This run uses the IHP SG13G2 PDK with a modified .lib file. The gates' delay, capacitance and power values were changed, so the results differ from those of the original IHP SG13G2. The other PDK files (.lef, .gds, wire RC) are unchanged.

$ cat src/rtl/sdpram_bist.sv
// sdpram_bist: fill/readback self-test engine for one single-clock SDP RAM.
// Writes a pattern to every address, reads it back and compares at the RAM read latency.
module sdpram_bist #(
  parameter int ADDR_WIDTH    = 8,
  parameter int DATA_WIDTH    = 34,
  parameter int OUTPUT_REG    = 0,
  parameter int ERR_CNT_WIDTH = 3
) (
  input  logic                     clk,
  input  logic                     rst,
  input  logic                     start,
  input  logic [1:0]               mode,
  output logic                     busy,
  output logic                     done,
  output logic                     pass,
  output logic [ERR_CNT_WIDTH-1:0] err_cnt,
  output logic [ADDR_WIDTH-1:0]    first_err_addr,
  output logic                     mem_wr_en,
  output logic [ADDR_WIDTH-1:0]    mem_wr_addr,
  output logic [DATA_WIDTH-1:0]    mem_wr_data,
  output logic [ADDR_WIDTH-1:0]    mem_rd_addr,
  input  logic [DATA_WIDTH-1:0]    mem_rd_data
);
  localparam int RD_LAT = 1 + OUTPUT_REG;
  localparam int CW = ADDR_WIDTH + 1;
  localparam logic [CW-1:0] DEPTH = CW'(2 ** ADDR_WIDTH);
  localparam logic [CW-1:0] DRAIN_LEN = CW'(RD_LAT);
  localparam logic [DATA_WIDTH-1:0] CHK = DATA_WIDTH'({(DATA_WIDTH + 1) / 2{2'b01}});

  typedef enum logic [2:0] {S_IDLE, S_WRITE, S_READ, S_DRAIN, S_FINISH} state_t;

  state_t                   r_state, w_nxt;
  logic [CW-1:0]            r_cnt, w_cnt_inc;
  logic [ADDR_WIDTH-1:0]    w_addr, r_rd_hold, r_first;
  logic [1:0]               r_mode;
  logic                     w_term, w_acc, w_mm, r_pass;
  logic [ERR_CNT_WIDTH-1:0] r_err;
  logic                     r_vld [RD_LAT];
  logic [DATA_WIDTH-1:0]    r_exp [RD_LAT];
  logic [ADDR_WIDTH-1:0]    r_ea  [RD_LAT];

  // Mode 3 shares the mode-0 pattern so it can verify data left by a previous run.
  function automatic logic [DATA_WIDTH-1:0] pat(input logic [1:0] m, input logic [ADDR_WIDTH-1:0] a);
    return m == 2'd1 ? DATA_WIDTH'(a) : m == 2'd2 ? (a[0] ? ~CHK : CHK) : ~(DATA_WIDTH'(a));
  endfunction

  always_comb begin
    w_cnt_inc = r_cnt + 1'b1;
    w_addr = r_cnt[ADDR_WIDTH-1:0];
    w_term = w_cnt_inc == DEPTH;
    w_acc = r_state == S_IDLE && start;
    w_mm = r_vld[RD_LAT-1] && mem_rd_data != r_exp[RD_LAT-1];
    w_nxt = r_state;
    case (r_state)
      S_IDLE:  w_nxt = start ? (mode == 2'd3 ? S_READ : S_WRITE) : S_IDLE;
      S_WRITE: w_nxt = w_term ? S_READ : S_WRITE;
      S_READ:  w_nxt = w_term ? S_DRAIN : S_READ;
      S_DRAIN: w_nxt = w_cnt_inc == DRAIN_LEN ? S_FINISH : S_DRAIN;
      default: w_nxt = S_IDLE;
    endcase
  end

  always_ff @(posedge clk) begin
    if (rst) begin
      r_state <= S_IDLE;
      r_cnt <= '0;
      r_mode <= '0;
      r_rd_hold <= '0;
    end else begin
      r_state <= w_nxt;
      r_cnt <= (r_state == S_IDLE || w_nxt != r_state) ? '0 : w_cnt_inc;
      if (w_acc) r_mode <= mode;
      if (r_state == S_READ) r_rd_hold <= w_addr;
    end
  end

  // Valid flag, expected data and address ride a pipe as long as the RAM read latency.
  always_ff @(posedge clk) begin
    if (rst) begin
      for (int i = 0; i < RD_LAT; i++) r_vld[i] <= 1'b0;
    end else begin
      r_vld[0] <= r_state == S_READ;
      for (int i = 1; i < RD_LAT; i++) r_vld[i] <= r_vld[i-1];
    end
  end

  always_ff @(posedge clk) begin
    r_exp[0] <= pat(r_mode, w_addr);
    r_ea[0] <= w_addr;
    for (int i = 1; i < RD_LAT; i++) begin
      r_exp[i] <= r_exp[i-1];
      r_ea[i] <= r_ea[i-1];
    end
  end

  // The last beat is compared on the edge that enters FINISH, so pass folds it in directly.
  always_ff @(posedge clk) begin
    if (rst || w_acc) begin
      r_pass <= 1'b0;
      r_err <= '0;
      r_first <= '0;
    end else begin
      if (w_mm && !(&r_err)) r_err <= r_err + 1'b1;
      if (w_mm && r_err == '0) r_first <= r_ea[RD_LAT-1];
      if (w_nxt == S_FINISH) r_pass <= r_err == '0 && !w_mm;
    end
  end

  assign busy = r_state == S_WRITE || r_state == S_READ || r_state == S_DRAIN;
  assign done = r_state == S_FINISH;
  assign pass = r_pass;
  assign err_cnt = r_err;
  assign first_err_addr = r_first;
  assign mem_wr_en = r_state == S_WRITE;
  assign mem_wr_addr = mem_wr_en ? w_addr : '0;
  assign mem_wr_data = mem_wr_en ? pat(r_mode, w_addr) : '0;
  assign mem_rd_addr = r_state == S_READ ? w_addr : r_rd_hold;
endmodule

$ cat config.mk
export PLATFORM = ihp-sg13g2
export DESIGN_NAME = sdpram_bist
export DESIGN_NICKNAME = d
export VERILOG_FILES = /design/src/rtl/sdpram_bist.sv
export SDC_FILE = /design/constraint.sdc
export NUM_CORES = 1
export LEC_CHECK = 0
export BUFFER_PORTS_ARGS = -buffer_cell sg13g2_buf_2
export CORE_ASPECT_RATIO = 0.75
export CORE_MARGIN = 25
export CORE_UTILIZATION = 56
export CTS_CLUSTER_DIAMETER = 50
export DETAILED_ROUTE_END_ITERATION = 10
export LIB_FILES = /design/modified/sg13g2_stdcell_typ_1p20V_25C.lib
export PLACE_DENSITY = 0.94
export SLEW_MARGIN = 20
export SYNTH_ARGS = -nofsm -noshare
export SYNTH_HDL_FRONTEND = slang
export SYNTH_SLANG_ARGS = --single-unit
$ cat constraint.sdc
create_clock -name clk -period 3.6 [get_ports clk]
set_clock_uncertainty 0.1 [all_clocks]
set_input_delay 0.18 -clock clk [delete_from_list [all_inputs] [get_ports clk]]
set_output_delay 0.18 -clock clk [all_outputs]
set_load 0.02 [all_outputs]
$ cat ihp-sg13g2_excerpts/config.mk
# From ihp-sg13g2/config.mk (excerpt)
# The design's config.mk overrides what is set with ?=.
export DONT_USE_CELLS += \
sg13g2_lgcp_1 \
sg13g2_sighold \
sg13g2_slgcp_1 \
sg13g2_dfrbp_2
export CORE_MARGIN ?= 17.5
export PLACE_DENSITY ?= 0.65
export MIN_ROUTING_LAYER    ?= Metal2
export MAX_ROUTING_LAYER    ?= Metal5
$ cat ihp-sg13g2_excerpts/tech.lef
# From ihp-sg13g2/lef/sg13g2_tech.lef (excerpt)
LAYER Metal2
  TYPE ROUTING ;
  DIRECTION VERTICAL ;
  PITCH 0.48 ;
  WIDTH 0.20 ;
END Metal2
LAYER Metal3
  TYPE ROUTING ;
  DIRECTION HORIZONTAL ;
  PITCH 0.42 ;
  WIDTH 0.20 ;
END Metal3
LAYER Metal4
  TYPE ROUTING ;
  DIRECTION VERTICAL ;
  PITCH 0.48 ;
  WIDTH 0.20 ;
END Metal4
LAYER Metal5
  TYPE ROUTING ;
  DIRECTION HORIZONTAL ;
  PITCH 0.42 ;
  WIDTH 0.20 ;
END Metal5
# From ihp-sg13g2/lef/sg13g2_stdcell.lef (excerpt)
SITE CoreSite
  CLASS CORE ;
  SIZE 0.48 BY 3.78 ;
END CoreSite
$ cat ihp-sg13g2_excerpts/setRC.tcl
# From ihp-sg13g2/setRC.tcl (excerpt)
# Resistance in kohm and capacitance in pF, per um of wire. Final timing uses extracted values instead.
set_layer_rc -layer Metal2 -resistance 2.53519E-03 -capacitance 1.69121E-04
set_layer_rc -layer Metal3 -resistance 1.54329E-03 -capacitance 1.82832E-04
set_layer_rc -layer Metal4 -resistance 6.31424E-04 -capacitance 1.66454E-04
set_layer_rc -layer Metal5 -resistance 6.84051E-04 -capacitance 8.57431E-05
set_wire_rc -signal -resistance 2.07259E-03 -capacitance 1.73072E-04
set_wire_rc -clock -resistance 2.48603E-03 -capacitance 1.44812E-04
$ cat ihp-sg13g2_excerpts/modified/cells.lib
/* modified .lib: these are not the original PDK's values */
/* An excerpt, not the whole library; the values are the modified ones that the flow read. It holds,
   for a selection of cell families, the type with the most total area after synthesis of the first
   run. Some cells of the worst setup path after layout of the first run are included. Some of that
   path's arcs have their delay table, with only the index points near the path's slews and loads.
   Further tables are examples, with their first few index points only. Everything else is left out.
   */
/* /design/modified/sg13g2_stdcell_typ_1p20V_25C.lib (modified) */
library (sg13g2_stdcell_typ_1p20V_25C) {
  delay_model : table_lookup;
  capacitive_load_unit (1,pf);
  leakage_power_unit : "1pW";
  time_unit : "1ns";
  voltage_unit : "1V";
  nom_voltage : 1.2;
  power_lut_template (POWER_7x7ds1) {
    variable_1 : input_transition_time;
    variable_2 : total_output_net_capacitance;
  }
  lu_table_template (TIMING_DELAY_7x7ds1) {
    variable_1 : input_net_transition;
    variable_2 : total_output_net_capacitance;
  }
  power_lut_template (passive_POWER_7x1ds1) {
    variable_1 : input_transition_time;
  }
  cell (sg13g2_a21oi_1) {
    area : 9.072;
    cell_leakage_power : 223.23;
    pin (Y) {
      direction : "output";
      function : "!((A1*A2)+B1)";
      timing () {
        related_pin : "A1";
        timing_sense : negative_unate;
        timing_type : combinational;
        cell_rise (TIMING_DELAY_7x7ds1) {
          index_1 ("0.0186, 0.0966");
          index_2 ("0.001, 0.0234, 0.039");
          values ( \
            "0.0511321, 0.194786, 0.292922", \
            "0.0791861, 0.230167, 0.328765" \
          );
        }
      }
    }
    pin (A1) {
      direction : "input";
      capacitance : 0.00437018;
      rise_capacitance : 0.00432958;
      fall_capacitance : 0.00441078;
    }
    pin (A2) {
      direction : "input";
      capacitance : 0.00442176;
      rise_capacitance : 0.00448894;
      fall_capacitance : 0.00435458;
    }
    pin (B1) {
      direction : "input";
      capacitance : 0.00417352;
      rise_capacitance : 0.00427576;
      fall_capacitance : 0.0040713;
    }
  }
  cell (sg13g2_and2_1) {
    area : 9.072;
    cell_leakage_power : 174.765;
    pin (X) {
      direction : "output";
      function : "(A*B)";
      timing () {
        related_pin : "A";
        timing_sense : positive_unate;
        timing_type : combinational;
        cell_rise (TIMING_DELAY_7x7ds1) {
          index_1 ("0.0186, 0.0966, 0.174");
          index_2 ("0.0234, 0.039");
          values ( \
            "0.159397, 0.210966", \
            "0.198529, 0.250009", \
            "0.22443, 0.276177" \
          );
        }
      }
      internal_power () {
        related_pin : "B";
        rise_power (POWER_7x7ds1) {
          index_1 ("0.0186, 0.0966");
          index_2 ("0.001, 0.0234, 0.039");
          values ( \
            "0.00802574, 0.00843911, 0.00844152", \
            "0.00777254, 0.00814257, 0.00824151" \
          );
        }
      }
    }
    pin (A) {
      direction : "input";
      capacitance : 0.00335618;
      rise_capacitance : 0.00335857;
      fall_capacitance : 0.00335378;
    }
    pin (B) {
      direction : "input";
      capacitance : 0.00334768;
      rise_capacitance : 0.00341814;
      fall_capacitance : 0.00327722;
    }
  }
  cell (sg13g2_buf_1) {
    area : 7.2576;
    cell_leakage_power : 130.174;
    pin (X) {
      direction : "output";
      function : "A";
      timing () {
        related_pin : "A";
        timing_sense : positive_unate;
        timing_type : combinational;
        cell_rise (TIMING_DELAY_7x7ds1) {
          index_1 ("0.0186, 0.0966, 0.174");
          index_2 ("0.0234, 0.039, 0.0648, 0.108");
          values ( \
            "0.0968646, 0.133468, 0.193888, 0.294814", \
            "0.125352, 0.162015, 0.22234, 0.32342", \
            "0.143454, 0.180048, 0.240474, 0.34142" \
          );
        }
      }
    }
    pin (A) {
      direction : "input";
      capacitance : 0.00282924;
      rise_capacitance : 0.00286591;
      fall_capacitance : 0.00279256;
    }
  }
  cell (sg13g2_buf_2) {
    area : 9.072;
    pin (X) {
      direction : "output";
      function : "A";
      timing () {
        related_pin : "A";
        timing_sense : positive_unate;
        timing_type : combinational;
        cell_fall (TIMING_DELAY_7x7ds1) {
          index_1 ("0.0186, 0.0966");
          index_2 ("0.001, 0.0468, 0.078");
          values ( \
            "0.0512801, 0.102957, 0.132473", \
            "0.0817561, 0.134525, 0.164112" \
          );
        }
      }
    }
    pin (A) {
      direction : "input";
      capacitance : 0.00327407;
      rise_capacitance : 0.00332875;
      fall_capacitance : 0.0032194;
    }
  }
  cell (sg13g2_dfrbpq_1) {
    area : 48.9888;
    cell_leakage_power : 719.828;
    pin (Q) {
      direction : "output";
      function : "IQ";
      timing () {
        related_pin : "CLK";
        timing_sense : non_unate;
        timing_type : rising_edge;
        cell_rise (TIMING_DELAY_7x7ds1) {
          index_1 ("0.0186, 0.0966, 0.174");
          index_2 ("0.001, 0.0234, 0.039");
          values ( \
            "0.0953503, 0.135149, 0.161572", \
            "0.118269, 0.158418, 0.184912", \
            "0.133927, 0.174003, 0.200489" \
          );
        }
      }
    }
    pin (CLK) {
      direction : "input";
      capacitance : 0.00326822;
      rise_capacitance : 0.00350383;
      fall_capacitance : 0.00299334;
      internal_power () {
        rise_power (passive_POWER_7x1ds1) {
          index_1 ("0.0186, 0.0966");
          values ( \
            "0.0115991, 0.0111935" \
          );
        }
      }
    }
    pin (D) {
      direction : "input";
      capacitance : 0.00167515;
      rise_capacitance : 0.00166325;
      fall_capacitance : 0.00168707;
    }
    pin (RESET_B) {
      direction : "input";
      capacitance : 0.00600226;
      rise_capacitance : 0.00601398;
      fall_capacitance : 0.00599249;
    }
    ff (IQ,IQN) {
      clear : "RESET_B'";
      clocked_on : "CLK";
      next_state : "D";
    }
  }
  cell (sg13g2_dlygate4sd3_1) {
    area : 16.3296;
    pin (X) {
      direction : "output";
      function : "A";
      timing () {
        related_pin : "A";
        timing_sense : positive_unate;
        timing_type : combinational;
        cell_fall (TIMING_DELAY_7x7ds1) {
          index_1 ("0.0186, 0.0966");
          index_2 ("0.001, 0.0234");
          values ( \
            "0.301501, 0.367124", \
            "0.337743, 0.403345" \
          );
        }
      }
    }
    pin (A) {
      direction : "input";
      capacitance : 0.00187719;
      rise_capacitance : 0.00185395;
      fall_capacitance : 0.00190044;
    }
  }
  cell (sg13g2_inv_1) {
    area : 5.4432;
    cell_leakage_power : 69.9336;
    pin (Y) {
      direction : "output";
      function : "!(A)";
      timing () {
        related_pin : "A";
        timing_sense : negative_unate;
        timing_type : combinational;
        cell_rise (TIMING_DELAY_7x7ds1) {
          index_1 ("0.0186, 0.0966");
          index_2 ("0.0234, 0.039");
          values ( \
            "0.0874438, 0.131981", \
            "0.1312, 0.177512" \
          );
        }
      }
    }
    pin (A) {
      direction : "input";
      capacitance : 0.00381371;
      rise_capacitance : 0.00388254;
      fall_capacitance : 0.00374489;
    }
  }
  cell (sg13g2_mux2_1) {
    area : 18.144;
    cell_leakage_power : 293.143;
    pin (X) {
      direction : "output";
      function : "(!S*A0)+(S*A1)";
      timing () {
        related_pin : "A1";
        timing_sense : positive_unate;
        timing_type : combinational;
        cell_rise (TIMING_DELAY_7x7ds1) {
          index_1 ("0.0186, 0.0966");
          index_2 ("0.001, 0.0234");
          values ( \
            "0.068059, 0.135407", \
            "0.0983296, 0.167183" \
          );
        }
      }
      internal_power () {
        related_pin : "S";
        rise_power (POWER_7x7ds1) {
          index_1 ("0.0186, 0.0966, 0.174");
          index_2 ("0.001, 0.0234, 0.039");
          values ( \
            "0.00853216, 0.00888993, 0.00891578", \
            "0.0084463, 0.00878593, 0.00884082", \
            "0.00841698, 0.00869005, 0.00874795" \
          );
        }
      }
    }
    pin (A0) {
      direction : "input";
      capacitance : 0.00283616;
      rise_capacitance : 0.00287947;
      fall_capacitance : 0.00279284;
    }
    pin (A1) {
      direction : "input";
      capacitance : 0.0029423;
      rise_capacitance : 0.00298544;
      fall_capacitance : 0.00289917;
    }
    pin (S) {
      direction : "input";
      capacitance : 0.00515132;
      rise_capacitance : 0.00519852;
      fall_capacitance : 0.00510411;
    }
  }
  cell (sg13g2_nand4_1) {
    area : 10.8864;
    cell_leakage_power : 137.358;
    pin (Y) {
      direction : "output";
      function : "!(A*B*C*D)";
      timing () {
        related_pin : "A";
        timing_sense : negative_unate;
        timing_type : combinational;
        cell_rise (TIMING_DELAY_7x7ds1) {
          index_1 ("0.0186, 0.0966, 0.174");
          index_2 ("0.001, 0.0234");
          values ( \
            "0.0190781, 0.0635267", \
            "0.0367677, 0.0937986", \
            "0.0455501, 0.117939" \
          );
        }
      }
    }
    pin (A) {
      direction : "input";
      capacitance : 0.00373234;
      rise_capacitance : 0.00377321;
      fall_capacitance : 0.00369145;
    }
    pin (B) {
      direction : "input";
      capacitance : 0.00391344;
      rise_capacitance : 0.00403907;
      fall_capacitance : 0.0037878;
    }
    pin (C) {
      direction : "input";
      capacitance : 0.00393779;
      rise_capacitance : 0.00407995;
      fall_capacitance : 0.00379564;
    }
    pin (D) {
      direction : "input";
      capacitance : 0.00389914;
      rise_capacitance : 0.00405765;
      fall_capacitance : 0.00374065;
    }
  }
  cell (sg13g2_nor2_1) {
    area : 7.2576;
    cell_leakage_power : 76.2896;
    pin (Y) {
      direction : "output";
      function : "!(A+B)";
      timing () {
        related_pin : "A";
        timing_sense : negative_unate;
        timing_type : combinational;
        cell_rise (TIMING_DELAY_7x7ds1) {
          index_1 ("0.0186, 0.0966");
          index_2 ("0.001, 0.0234");
          values ( \
            "0.0310414, 0.127959", \
            "0.0485518, 0.15099" \
          );
        }
      }
    }
    pin (A) {
      direction : "input";
      capacitance : 0.00337515;
      rise_capacitance : 0.00334352;
      fall_capacitance : 0.00340679;
    }
    pin (B) {
      direction : "input";
      capacitance : 0.00324016;
      rise_capacitance : 0.00332197;
      fall_capacitance : 0.00315833;
    }
  }
  cell (sg13g2_o21ai_1) {
    area : 9.072;
    cell_leakage_power : 160.833;
    pin (Y) {
      direction : "output";
      function : "!((A1+A2)*B1)";
      timing () {
        related_pin : "A1";
        timing_sense : negative_unate;
        timing_type : combinational;
        cell_rise (TIMING_DELAY_7x7ds1) {
          index_1 ("0.0186, 0.0966, 0.174");
          index_2 ("0.001, 0.0234, 0.039");
          values ( \
            "0.0735256, 0.24599, 0.364082", \
            "0.104883, 0.281635, 0.400039", \
            "0.125272, 0.312142, 0.430979" \
          );
        }
      }
    }
    pin (A1) {
      direction : "input";
      capacitance : 0.00377614;
      rise_capacitance : 0.00387988;
      fall_capacitance : 0.00367239;
    }
    pin (A2) {
      direction : "input";
      capacitance : 0.00374147;
      rise_capacitance : 0.00395084;
      fall_capacitance : 0.0035321;
    }
    pin (B1) {
      direction : "input";
      capacitance : 0.00359479;
      rise_capacitance : 0.00369557;
      fall_capacitance : 0.003494;
    }
  }
  cell (sg13g2_or3_1) {
    area : 12.7008;
    cell_leakage_power : 204.831;
    pin (X) {
      direction : "output";
      function : "(A+B+C)";
      timing () {
        related_pin : "A";
        timing_sense : positive_unate;
        timing_type : combinational;
        cell_rise (TIMING_DELAY_7x7ds1) {
          index_1 ("0.0186, 0.0966, 0.174");
          index_2 ("0.001, 0.0234, 0.039");
          values ( \
            "0.0632653, 0.129553, 0.172389", \
            "0.103333, 0.170007, 0.212804", \
            "0.130574, 0.198319, 0.241078" \
          );
        }
      }
    }
    pin (A) {
      direction : "input";
      capacitance : 0.0031909;
      rise_capacitance : 0.00320392;
      fall_capacitance : 0.0031779;
    }
    pin (B) {
      direction : "input";
      capacitance : 0.00310898;
      rise_capacitance : 0.00315419;
      fall_capacitance : 0.00306378;
    }
    pin (C) {
      direction : "input";
      capacitance : 0.00295579;
      rise_capacitance : 0.00307425;
      fall_capacitance : 0.00283734;
    }
  }
  cell (sg13g2_tiehi) {
    area : 7.2576;
    cell_leakage_power : 68.518;
    pin (L_HI) {
      direction : "output";
      function : "1";
    }
  }
  cell (sg13g2_xor2_1) {
    area : 14.5152;
    cell_leakage_power : 232.869;
    pin (X) {
      direction : "output";
      function : "(A^B)";
      timing () {
        related_pin : "A";
        timing_sense : non_unate;
        timing_type : combinational;
        cell_rise (TIMING_DELAY_7x7ds1) {
          index_1 ("0.0186, 0.0966, 0.174");
          index_2 ("0.001, 0.0234");
          values ( \
            "0.0546154, 0.17732", \
            "0.0812258, 0.208103", \
            "0.0975105, 0.234016" \
          );
        }
      }
    }
    pin (A) {
      direction : "input";
      capacitance : 0.0074114;
      rise_capacitance : 0.00749961;
      fall_capacitance : 0.00732318;
    }
    pin (B) {
      direction : "input";
      capacitance : 0.00662494;
      rise_capacitance : 0.00672963;
      fall_capacitance : 0.00652024;
    }
  }
}
# results with the modified .lib
# == The excerpt's cells in the synthesized netlist of the first run ==
# synth_cells_by_type
cell_type,count,total_area_um2
dfrbpq_1,53,2596.4
and2_1,50,453.6
mux2_1,19,344.7
buf_1,36,261.3
xor2_1,14,203.2
nor2_1,22,159.7
a21oi_1,15,136.1
o21ai_1,11,99.8
nand4_1,9,98.0
inv_1,8,43.5
buf_2,4,36.3
or3_1,1,12.7
tiehi,1,7.3
types not in the excerpt (13),70,758.4
total,313,5210.9

# == Slew, load and delay along the final worst setup path of the first run ==
# With extracted wires. A load is pins plus wire; the timer also models wire resistance, so a delay can differ from the table's value at that load.
# layout_launch
kind,input to register
port_arrival_ns,0.1800
# layout_path_arcs
cell_type,arc,edges,input_wire_delay_ns,input_slew_ns,fanout,load_pF,cell_delay_ns
dlygate4sd3_1,A to X,fall to fall,0.0001,0.0002,1,0.0070,0.3106
buf_2,A to X,fall to fall,0.0001,0.0404,5,0.0267,0.0887
inv_1,A to Y,fall to rise,0.0004,0.0445,6,0.0278,0.1147
and2_1,A to X,rise to rise,0.0003,0.1228,5,0.0238,0.2085
buf_1,A to X,rise to rise,0.0004,0.1244,6,0.0249,0.1352
buf_1,A to X,rise to rise,0.0002,0.0906,6,0.0255,0.1279
buf_1,A to X,rise to rise,0.0002,0.0925,8,0.0426,0.1684
and2_1,B to X,rise to rise,0.0003,0.1498,1,0.0061,0.1560
mux2_1,A1 to X,rise to rise,0.0001,0.0469,1,0.0025,0.0837
# layout_capture
t_arrival_ns,1.5759
required_ns,3.6273
slack_ns,2.0514

# results with the modified .lib
==> flow_summary.yaml, run 1 <==
run_status:
  run_status: "completed"
finish:
  layout.nets: 498
  multi_input_comb_area_um2: 2228
  area.growth.synth_to_final_pct: 25.00
  finish.utilization_pct: 74.01
  post-route-cell-area_um2: 6514
  seqCellArea_um2: 2596
  layout-drive-gt1-share_pct: 25.00
  num-fill-cells: 412
  number_of_inserted_diodes: 0
critical_path:
  worst_path_most_repeated_cell: "sg13g2_buf_1"
  cp_cell_sequence: "dlygate4sd3_1, buf_2, inv_1, and2_1, buf_1, buf_1, buf_1, and2_1, mux2_1"
  worstSetupEndpointType: "flop"
  data_required_time_of_the_critical_path_ns: 3.63
  reg2reg_to: "r_cnt[1]$_SDFF_PP0_"
  rr_worst_depth: 7
  beginning_of_the_worst_register_to_register_path: "r_cnt[3]$_SDFF_PP0_"
  cp-start-kind: "input pin"
  cp_slowest_stage_delay_ns: 0.31
  crit_slowest_cell: "sg13g2_dlygate4sd3_1"
  path_class: "input pin to flop"
  ff2ff_setup_slack_ns: 2.13
  arrival_time_of_data_at_the_critical_path_endpoint_ns: 1.58
  largest_fanout_on_the_critical_path: 8
timing:
  timing_worst_slew_pin_value_ns: 0.3129
  fin_setup_tns_ns: 0
  report.final.slew_viol_count: 0
  pins_over_their_fanout_limit: 0
  finalSetupViolCount: 0
  rsz0062_at_grt: "false"
  maxSlewHeadroom_pct: 87.52
  hold_ws_ns: 0.06055
  finalCriticalPeriod_ns: 1.549
  report.final.hold_viol_count: 0
  final.period_utilization_pct: 43.02
  timing.fmax_ghz: 0.6458
  final_critical_path_setup_slack_ns: 2.051
yosys:
  yosys_warnings: 1
  synth_comb_area_leader: "simple AND/OR/NAND/NOR gates"
  synth_cell_types: 26
  synth_xor_xnor_area_share_pct: 6.964
  synth_flop_cell: "sg13g2_dfrbpq_1"
  post_synth_and_or_nand_nor_area_fraction_pct: 24.20
  synth_area_per_cell_um2: 16.65
  fraction_of_synthesized_area_in_multiplexers_pct: 6.616
  synthesis.instances: 313
  synth_seq_area_share_pct: 49.83
  syn-cell-area_um2: 5211
  postSynthRegisterBits: 53
  synthesized_area_fraction_occupied_by_ao_oa_aoi_and_oai_cells_pct: 4.978
hold_path:
  hold_crit_start: "r_cnt[7]$_SDFF_PP0_"
  holdPathStages: 0
  min_delay_worst_endpoint: "r_ea[0][7]$_DFF_P_"
  timing.hold.worst.class: "flop to flop"
clock_tree:
  htreeDepth: 3
  cts.clk_slew.worst_paths_ns: 0.04
  post_cts.resized_instances: 0
  clock_path_buffers: 2
  tritoncts: "built"
  clock_sinks: 53
  cts-buffers-inserted: 9
  clock_latency_ns: 0.20
  cts.root.buffer_cell: "sg13g2_buf_4"
  cts.hold.buffers_added: 1
  postCtsSetupRepairBufs: 0
power_and_ir_drop:
  power.share.sequential_pct: 65.4
  cell_internal_power_uw: 1069
  power_per_cell_area_nw_per_um2: 201.9
  share_clk_of_total_power_pct: 20.9
  max_ir_drop_vdd_mv: 1.653
  leakagePower_uw: 0.2198
  comb_power_share_pct: 13.7
  total_switching_power_uw: 246.0
  power_switching_share_pct: 18.71
die:
  die_area_um2: 21550
  die_height_um: 133.5
  well_tap_count: 0
  fp.dieW_um: 161.4
  std_cell_rows: 21
  floorplan.io_pins: 104
  initial_utilization_pct: 59.20
  core_region_area_um2: 8802
grt:
  pin_count_of_the_biggest_net_entering_global_routing: 9
  grt_antenna_before_repair: 0
  number_of_global_route_vias_before_repair: 2450
  grt.overflow.total: 0
  grt_first_pass_wirelength_um: 17050
  groute.usage.overall_pct: 7.122
drt:
  avgViaCountPerCell: 5.300
  drt_iter0_markers: 138
  via_count: 2438
  postRouteAntennaNets: 0
  drc_errors: 0
  firstDrtPassIters: 4
  finalWirelength_um: 11310
  avgRoutedWirePerCell_um: 24.58
place:
  placed_cell_area_um2: 6340
  portbufs: 103
  gp_congestion: 0.6241
  hpwlAfterDp_um: 9610
  dp_slack_ns: 2.143
run:
  drv_cap: 0
[cells in the final DEF (no fill, tap or decap), types with 11 or more instances in the layout]
cell type | Yosys | layout
sg13g2_a21oi_1 | 15 | 15
sg13g2_and2_1 | 50 | 50
sg13g2_buf_1 | 36 | 21
sg13g2_buf_2 | 4 | 106
sg13g2_dfrbpq_1 | 53 | 53
sg13g2_mux2_1 | 19 | 19
sg13g2_nor2_1 | 22 | 22
sg13g2_nor2b_1 | 12 | 12
sg13g2_nor3_1 | 12 | 12
sg13g2_o21ai_1 | 11 | 11
sg13g2_tiehi | 1 | 53
sg13g2_xnor2_1 | 11 | 11
sg13g2_xor2_1 | 14 | 14
[routing by layer]
layer / global-route usage (%) / wire length [um]
Metal2: 17.77 / 6014
Metal3: 11.45 / 5133
Metal4: 0 / 160
Metal5: 0 / 0
[stage by stage]
stage          total power (uW)  cells
2_1_floorplan             982.6    365
3_3_place_gp               1042    447
3_5_place_dp               1049    447
4_1_cts                    1321    460
5_1_grt                    1357    460
6_report                   1315    460
[how the worst max path moves through the flow]
| stage | from | endpoint | slack [ns] | depth (start not counted) |
|---|---|---|---|---|
| after floorplan | r_state[0]$_SDFF_PP0_ | mem_wr_data[10] | 2.30 | 6 |
| after global placement | r_cnt[3]$_SDFF_PP0_ | r_cnt[1]$_SDFF_PP0_ | 2.17 | 7 |
| after detailed placement | r_cnt[3]$_SDFF_PP0_ | r_cnt[1]$_SDFF_PP0_ | 2.14 | 7 |
| after CTS | r_mode[0]$_SDFFE_PP0P_ | mem_wr_data[13] | 2.06 | 6 |
| after global routing | r_mode[0]$_SDFFE_PP0P_ | mem_wr_data[14] | 1.92 | 6 |
| final | rst | first_err_addr[0]$_SDFFE_PP0P_ | 2.05 | 9 |
[cell families after synthesis]
logic type / Yosys count
muxes: 19
other: 1
xor gates and xnor gates: 25
AOI/OAI and AO/OA: 28
and+or+nand+nor: 137
DFF: 53
buffers and inverters: 50
[cells in the mapped netlist (9+ instances only)]
cell type	number	share of area, %
sg13g2_nor2_1	22	3.1
sg13g2_dfrbpq_1	53	50
sg13g2_mux2_1	19	6.6
sg13g2_nor3_1	12	2.1
sg13g2_nand4_1	9	1.9
sg13g2_xnor2_1	11	3.1
sg13g2_nand3_1	9	1.6
sg13g2_nor2b_1	12	2.1
sg13g2_xor2_1	14	3.9
sg13g2_buf_1	36	5.0
sg13g2_and2_1	50	8.7
sg13g2_a21oi_1	15	2.6
sg13g2_o21ai_1	11	1.9
[critical path, delay by kind of cell]
family        cells  cell delay [ns]
mux               1             0.08
buf+inv           6             0.95
simple gates      2             0.37
[power groups by stage]
stage	sequential [uW]	clock [uW]	combinational (uW)
3_3_place_gp	869	0	173
4_1_cts	860	281	181
2_1_floorplan	868	0	115
6_report	860	274	181
3_5_place_dp	870	0	179
5_1_grt	860	301	195
[cell type report]
type / instances / share of cell area [%]
Timing Repair Buffer: 125 / 16.94
Clock buffer: 12 / 2.423
Inverter: 8 / 0.6685
Sequential cell: 53 / 39.86
Tie cell: 53 / 5.905
Multi-Input combinational cell: 209 / 34.21
[flip-flops by register name, indices dropped and copies added (netlist names)]
| signal | cells |
|---|---|
| r_cnt | 9 |
| err_cnt | 3 |
| first_err_addr | 8 |
| r_rd_hold | 8 |
| r_exp | 10 |
| pass | 1 |
| r_mode | 2 |
| r_ea | 8 |
| r_vld | 1 |
| r_state | 3 |
Note: power is estimated with default switching activity, not from simulation.
==> inputs of run 2 (changes only) <==
- CORE_UTILIZATION: 56 -> 52
- PLACE_DENSITY: 0.94 -> 0.88
- clock period: 3.6 -> 1.59 ns (I/O delays scaled with it)
# results with the modified .lib
==> flow_summary.yaml, run 2 (synthesis results as in run 1) <==
run_status:
  run_status: "completed"
power_and_ir_drop:
  comb_power_share_pct: 13.6
  power_switching_share_pct: 18.80
  leakagePower_uw: 0.2735
  power_per_cell_area_nw_per_um2: 457.5
  cell_internal_power_uw: 2420
  total_switching_power_uw: 560.3
  share_clk_of_total_power_pct: 21.1
  power.share.sequential_pct: 65.3
  max_ir_drop_vdd_mv: 4.433
critical_path:
  crit_family: "simple AND/OR/NAND/NOR gates"
  critPathBufInv: 2
  crit_slowest_cell: "sg13g2_and2_1"
  worstSetupStartpoint: "r_state[0]$_SDFF_PP0_"
  worstSetupEndpointType: "output port"
  cp_cell_sequence: "nor2b_1, and2_1, and2_1, buf_1, buf_2"
  largest_fanout_on_the_critical_path: 8
  arrival_time_of_data_at_the_critical_path_endpoint_ns: 1.22
  beginning_of_the_worst_register_to_register_path: "r_cnt[3]$_SDFF_PP0_"
  cp_slowest_stage_delay_ns: 0.28
  reg2reg_to: "r_cnt[5]$_SDFF_PP0_"
  cp-start-kind: "flop"
  ff2ff_setup_slack_ns: 0.19
  data_required_time_of_the_critical_path_ns: 1.41
  worst_path_most_repeated_cell: "sg13g2_and2_1"
  rr_worst_depth: 7
  path_class: "flop to output port"
timing:
  final.period_utilization_pct: 88.17
  finalSetupViolCount: 0
  report.final.slew_viol_count: 0
  rsz0062_at_grt: "false"
  maxSlewHeadroom_pct: 88.09
  report.final.hold_viol_count: 0
  timing_worst_slew_pin_value_ns: 0.2987
  finalCriticalPeriod_ns: 1.402
  timing.fmax_ghz: 0.7133
  pins_over_their_fanout_limit: 0
  fin_setup_tns_ns: 0
finish:
  final_common_cell: "sg13g2_buf_2"
  top_regs: "r_exp: 10 flops, r_cnt: 9 flops"
  largest_register_ff_count: 10
  num-fill-cells: 475
  regMostFlops: "r_exp"
  layout-drive-gt1-share_pct: 25.00
  most-common-layout-cells: "sg13g2_buf_2 (106), sg13g2_dfrbpq_1 (53), sg13g2_tiehi (53)"
  multi_input_comb_area_um2: 2228
  area.growth.synth_to_final_pct: 25.00
  layout.nets: 498
  instances_no_fill: 460
  number_of_inserted_diodes: 0
  seqCellArea_um2: 2596
clock_tree:
  tritoncts: "built"
  htreeDepth: 3
  clock_path_buffers: 2
  cts-buffers-inserted: 9
  clock_latency_ns: 0.20
  clock_sinks: 53
  cts.clk_slew.worst_paths_ns: 0.04
  postCtsSetupRepairBufs: 0
  cts.root.buffer_cell: "sg13g2_buf_4"
place:
  gp_congestion: 0.5818
  dpl.cell_count: 447
  portbufs: 103
  hpwlAfterDp_um: 9456
die:
  fp.dieW_um: 165.6
  std_cell_rows: 22
  initial_utilization_pct: 54.62
  floorplan.io_pins: 104
  die_height_um: 136.7
  die_area_um2: 22640
  core_region_area_um2: 9540
  well_tap_count: 0
drt:
  via_count: 2343
  postRouteAntennaNets: 0
  avgRoutedWirePerCell_um: 24.67
  drt_iter0_markers: 109
  finalWirelength_um: 11350
  firstDrtPassIters: 4
  drc_errors: 0
  avgViaCountPerCell: 5.093
hold_path:
  timing.hold.worst.class: "input pin to flop"
  min_delay_worst_endpoint: "r_mode[0]$_SDFFE_PP0P_"
  holdPathStages: 3
  hold_crit_start: "mode[0]"
grt:
  grt_first_pass_wirelength_um: 16600
  number_of_global_route_vias_before_repair: 2425
  pin_count_of_the_biggest_net_entering_global_routing: 9
  groute.usage.overall_pct: 6.707
  grt.overflow.total: 0
  grt_antenna_before_repair: 0
run:
  drv_cap: 0
## run 2: worst register-to-register path: stages (launching register included)
cell,delay [ns]
sg13g2_dfrbpq_1,0.17
sg13g2_and4_1,0.33
sg13g2_and4_1,0.24
sg13g2_a21oi_1,0.06
sg13g2_or3_1,0.19
sg13g2_nand4_1,0.05
sg13g2_buf_1,0.15
sg13g2_nor2_1,0.05
## run 2: power groups by stage
stage	Combinational (uW)	Sequential, uW	Clock [uW]
after floorplan	260	1960	0
after global routing	444	1950	688
after global placement	395	1970	0
after detailed placement	404	1970	0
after CTS	408	1950	642
final	406	1950	628
## run 2: cell type report
class	instances	area share, %
flip-flops and latches	53	39.86
tie cells	53	5.905
inverters	8	0.6685
clock buffers	12	2.423
multi-input cells	209	34.21
repair buffers	125	16.94
## run 2: repair_timing
item                                   4_1_cts  5_1_grt
endpoints found under the hold margin        4        0
hold buffers                                 1        0
gates resized for setup                      0        0
## run 2: worst max-delay path by stage
stage | endpoint | slack [ns] | cells after the start
finish | mem_wr_data[16] | 0.19 | 5
detailed placement | r_cnt[5]$_SDFF_PP0_ | 0.20 | 7
floorplan | pass$_SDFFE_PP0P_ | 0.34 | 7
CTS | mem_wr_data[16] | 0.19 | 5
global placement | r_cnt[8]$_SDFF_PP0_ | 0.24 | 7
global route | mem_wr_data[14] | 0.06 | 5
## run 2: layer usage
| layer | up-vias | GRT usage (%) | wire length [um] |
|---|---|---|---|
| Metal1 | 1302 | - | - |
| Metal2 | 1012 | 16.27 | 5885 |
| Metal3 | 29 | 11.15 | 5289 |
| Metal4 | 0 | 0 | 173 |
| Metal5 | - | 0 | 0 |
## run 2: per-stage QoR
| stage | utilization (%) | hold slack [ns] | cell area (um2) | worst slack, ns | total power (uW) |
|---|---|---|---|---|---|
| finish | 68.28 | 0.03765 | 6514 | 0.1881 | 2980 |
| global route | 68.28 | 0.02681 | 6514 | 0.05989 | 3079 |
| CTS | 68.28 | 0.02357 | 6514 | 0.1855 | 2996 |
| detailed placement | 66.45 | 0.06922 | 6340 | 0.2010 | 2374 |
| global placement | 66.45 | 0.06437 | 6340 | 0.2408 | 2363 |
| floorplan | - | 0.01604 | 5588 | 0.3382 | 2225 |
==> inputs of run 3 (changes only) <==
- PLACE_DENSITY: 0.88 -> 0.82
# results with the modified .lib
==> flow_summary.yaml, run 3 (synthesis results as in run 1) <==
run_status:
  run_status: "completed"
power_and_ir_drop:
  cell_internal_power_uw: 2419
  power.share.sequential_pct: 65.1
  comb_power_share_pct: 13.6
  total_switching_power_uw: 568.2
  power_uw: 2988
  share_clk_of_total_power_pct: 21.3
  max_ir_drop_vdd_mv: 12.59
  power_switching_share_pct: 19.02
  leakagePower_uw: 0.2730
  power_per_cell_area_nw_per_um2: 459.0
finish:
  layout.nets: 497
  layout-drive-gt1-share_pct: 25.27
  finish.utilization_pct: 68.22
  number_of_inserted_diodes: 0
  largest_register_ff_count: 10
  final_common_cell: "sg13g2_buf_2"
  most-common-layout-cells: "sg13g2_buf_2 (107), sg13g2_dfrbpq_1 (53), sg13g2_tiehi (53)"
  regMostFlops: "r_exp"
  top_regs: "r_exp: 10 flops, r_cnt: 9 flops"
  area.growth.synth_to_final_pct: 24.90
drt:
  route.metal4.wl_um: 353
  drc_errors: 0
  avgViaCountPerCell: 5.174
  finalWirelength_um: 11300
  avgRoutedWirePerCell_um: 24.63
  firstDrtPassIters: 4
  drt_iter0_markers: 114
  route.layer.metal2.wl_um: 5911
  via_count: 2375
  postRouteAntennaNets: 0
  dr_wl_metal3_um: 5027
timing:
  finalCriticalPeriod_ns: 1.491
  timing_worst_slew_pin_value_ns: 0.3001
  maxSlewHeadroom_pct: 88.03
  timing.fmax_ghz: 0.6707
  report.final.slew_viol_count: 0
  pins_over_their_fanout_limit: 0
  final.period_utilization_pct: 93.78
  rsz0062_at_grt: "false"
  report.final.hold_viol_count: 0
  finalSetupViolCount: 0
  final_critical_path_setup_slack_ns: 0.09895
  fin_setup_tns_ns: 0
clock_tree:
  clock_path_buffers: 2
  postCtsSetupRepairBufs: 0
  cts.hold.buffers_added: 1
  cts.root.buffer_cell: "sg13g2_buf_4"
  cts.clk_slew.worst_paths_ns: 0.05
  clock_latency_ns: 0.21
  tritoncts: "built"
  cts-buffers-inserted: 9
  htreeDepth: 3
  clock_sinks: 53
  post_cts.resized_instances: 0
grt:
  grt_antenna_before_repair: 0
  groute.usage.overall_pct: 6.631
  grt.overflow.total: 0
  pin_count_of_the_biggest_net_entering_global_routing: 9
  number_of_global_route_vias_before_repair: 2383
  grt_first_pass_wirelength_um: 16420
place:
  portbufs: 103
  dp_slack_ns: 0.1288
  hpwlAfterDp_um: 9445
  gp_congestion: 0.5835
critical_path:
  reg2reg_to: "r_cnt[8]$_SDFF_PP0_"
  beginning_of_the_worst_register_to_register_path: "r_cnt[3]$_SDFF_PP0_"
  largest_fanout_on_the_critical_path: 8
  rr_worst_depth: 7
  cp-start-kind: "flop"
  data_required_time_of_the_critical_path_ns: 1.62
  worstSetupEndpointType: "flop"
  path_class: "flop to flop"
  arrival_time_of_data_at_the_critical_path_endpoint_ns: 1.52
  ff2ff_setup_slack_ns: 0.1
die:
  core_region_area_um2: 9540
  die_height_um: 136.7
  std_cell_rows: 22
  initial_utilization_pct: 54.62
  floorplan.io_pins: 104
  die_area_um2: 22640
  well_tap_count: 0
  fp.dieW_um: 165.6
hold_path:
  min_delay_worst_endpoint: "r_mode[1]$_SDFFE_PP0P_"
  holdPathStages: 3
  timing.hold.worst.class: "input pin to flop"
  hold_crit_start: "mode[1]"
run:
  drv_cap: 0
==> run 3: power groups by stage <==
stage / Combinational, uW / Sequential [uW] / Clock (uW)
floorplan: 260 / 1960 / 0
global placement: 397 / 1970 / 0
detailed placement: 405 / 1970 / 0
CTS: 409 / 1950 / 656
global route: 442 / 1950 / 703
finish: 406 / 1950 / 636
==> run 3: cell type report <==
class	count	area, um2
clock buffers	12	157.9
fillers	473	3032
inverters	8	43.55
multi-input cells	209	2228
flip-flops and latches	53	2596
tie cells	53	384.7
repair buffers	124	1098
==> run 3: layer usage <==
metal / up-vias / global-route usage, % / share of wire [%]
Metal1: 1298 / - / -
Metal2: 1008 / 16.29 / 52
Metal3: 67 / 10.62 / 44
Metal4: 2 / 0.3295 / 3.1
Metal5: - / 0 / 0.11
==> run 3: how the worst max path moves through the flow <==
| stage | start | end | slack [ns] | depth (start not counted) |
|---|---|---|---|---|
| floorplan | r_cnt[2]$_SDFF_PP0_ | pass$_SDFFE_PP0P_ | 0.34 | 7 |
| global placement | r_cnt[3]$_SDFF_PP0_ | r_cnt[1]$_SDFF_PP0_ | 0.23 | 7 |
| detailed placement | r_cnt[3]$_SDFF_PP0_ | r_cnt[8]$_SDFF_PP0_ | 0.13 | 7 |
| CTS | r_cnt[3]$_SDFF_PP0_ | r_cnt[8]$_SDFF_PP0_ | 0.11 | 7 |
| global route | r_cnt[3]$_SDFF_PP0_ | r_cnt[8]$_SDFF_PP0_ | 0.02 | 7 |
| finish | r_cnt[3]$_SDFF_PP0_ | r_cnt[8]$_SDFF_PP0_ | 0.1 | 7 |
==> run 3: worst max-delay path, stage by stage (launching register included) <==
cell,delay [ns]
sg13g2_dfrbpq_1,0.18
sg13g2_and4_1,0.35
sg13g2_and4_1,0.24
sg13g2_a21oi_1,0.06
sg13g2_or3_1,0.20
sg13g2_nand4_1,0.06
sg13g2_buf_1,0.15
sg13g2_nor2_1,0.06
==> run 3: through the flow <==
step	instance area, um2	hold WS (ns)	instances
after floorplan	5588	0.01604	365
after global placement	6334	0.05512	446
after detailed placement	6334	0.06153	446
after CTS	6508	0.02007	459
after global routing	6508	0.01679	459
final	6508	0.02873	459
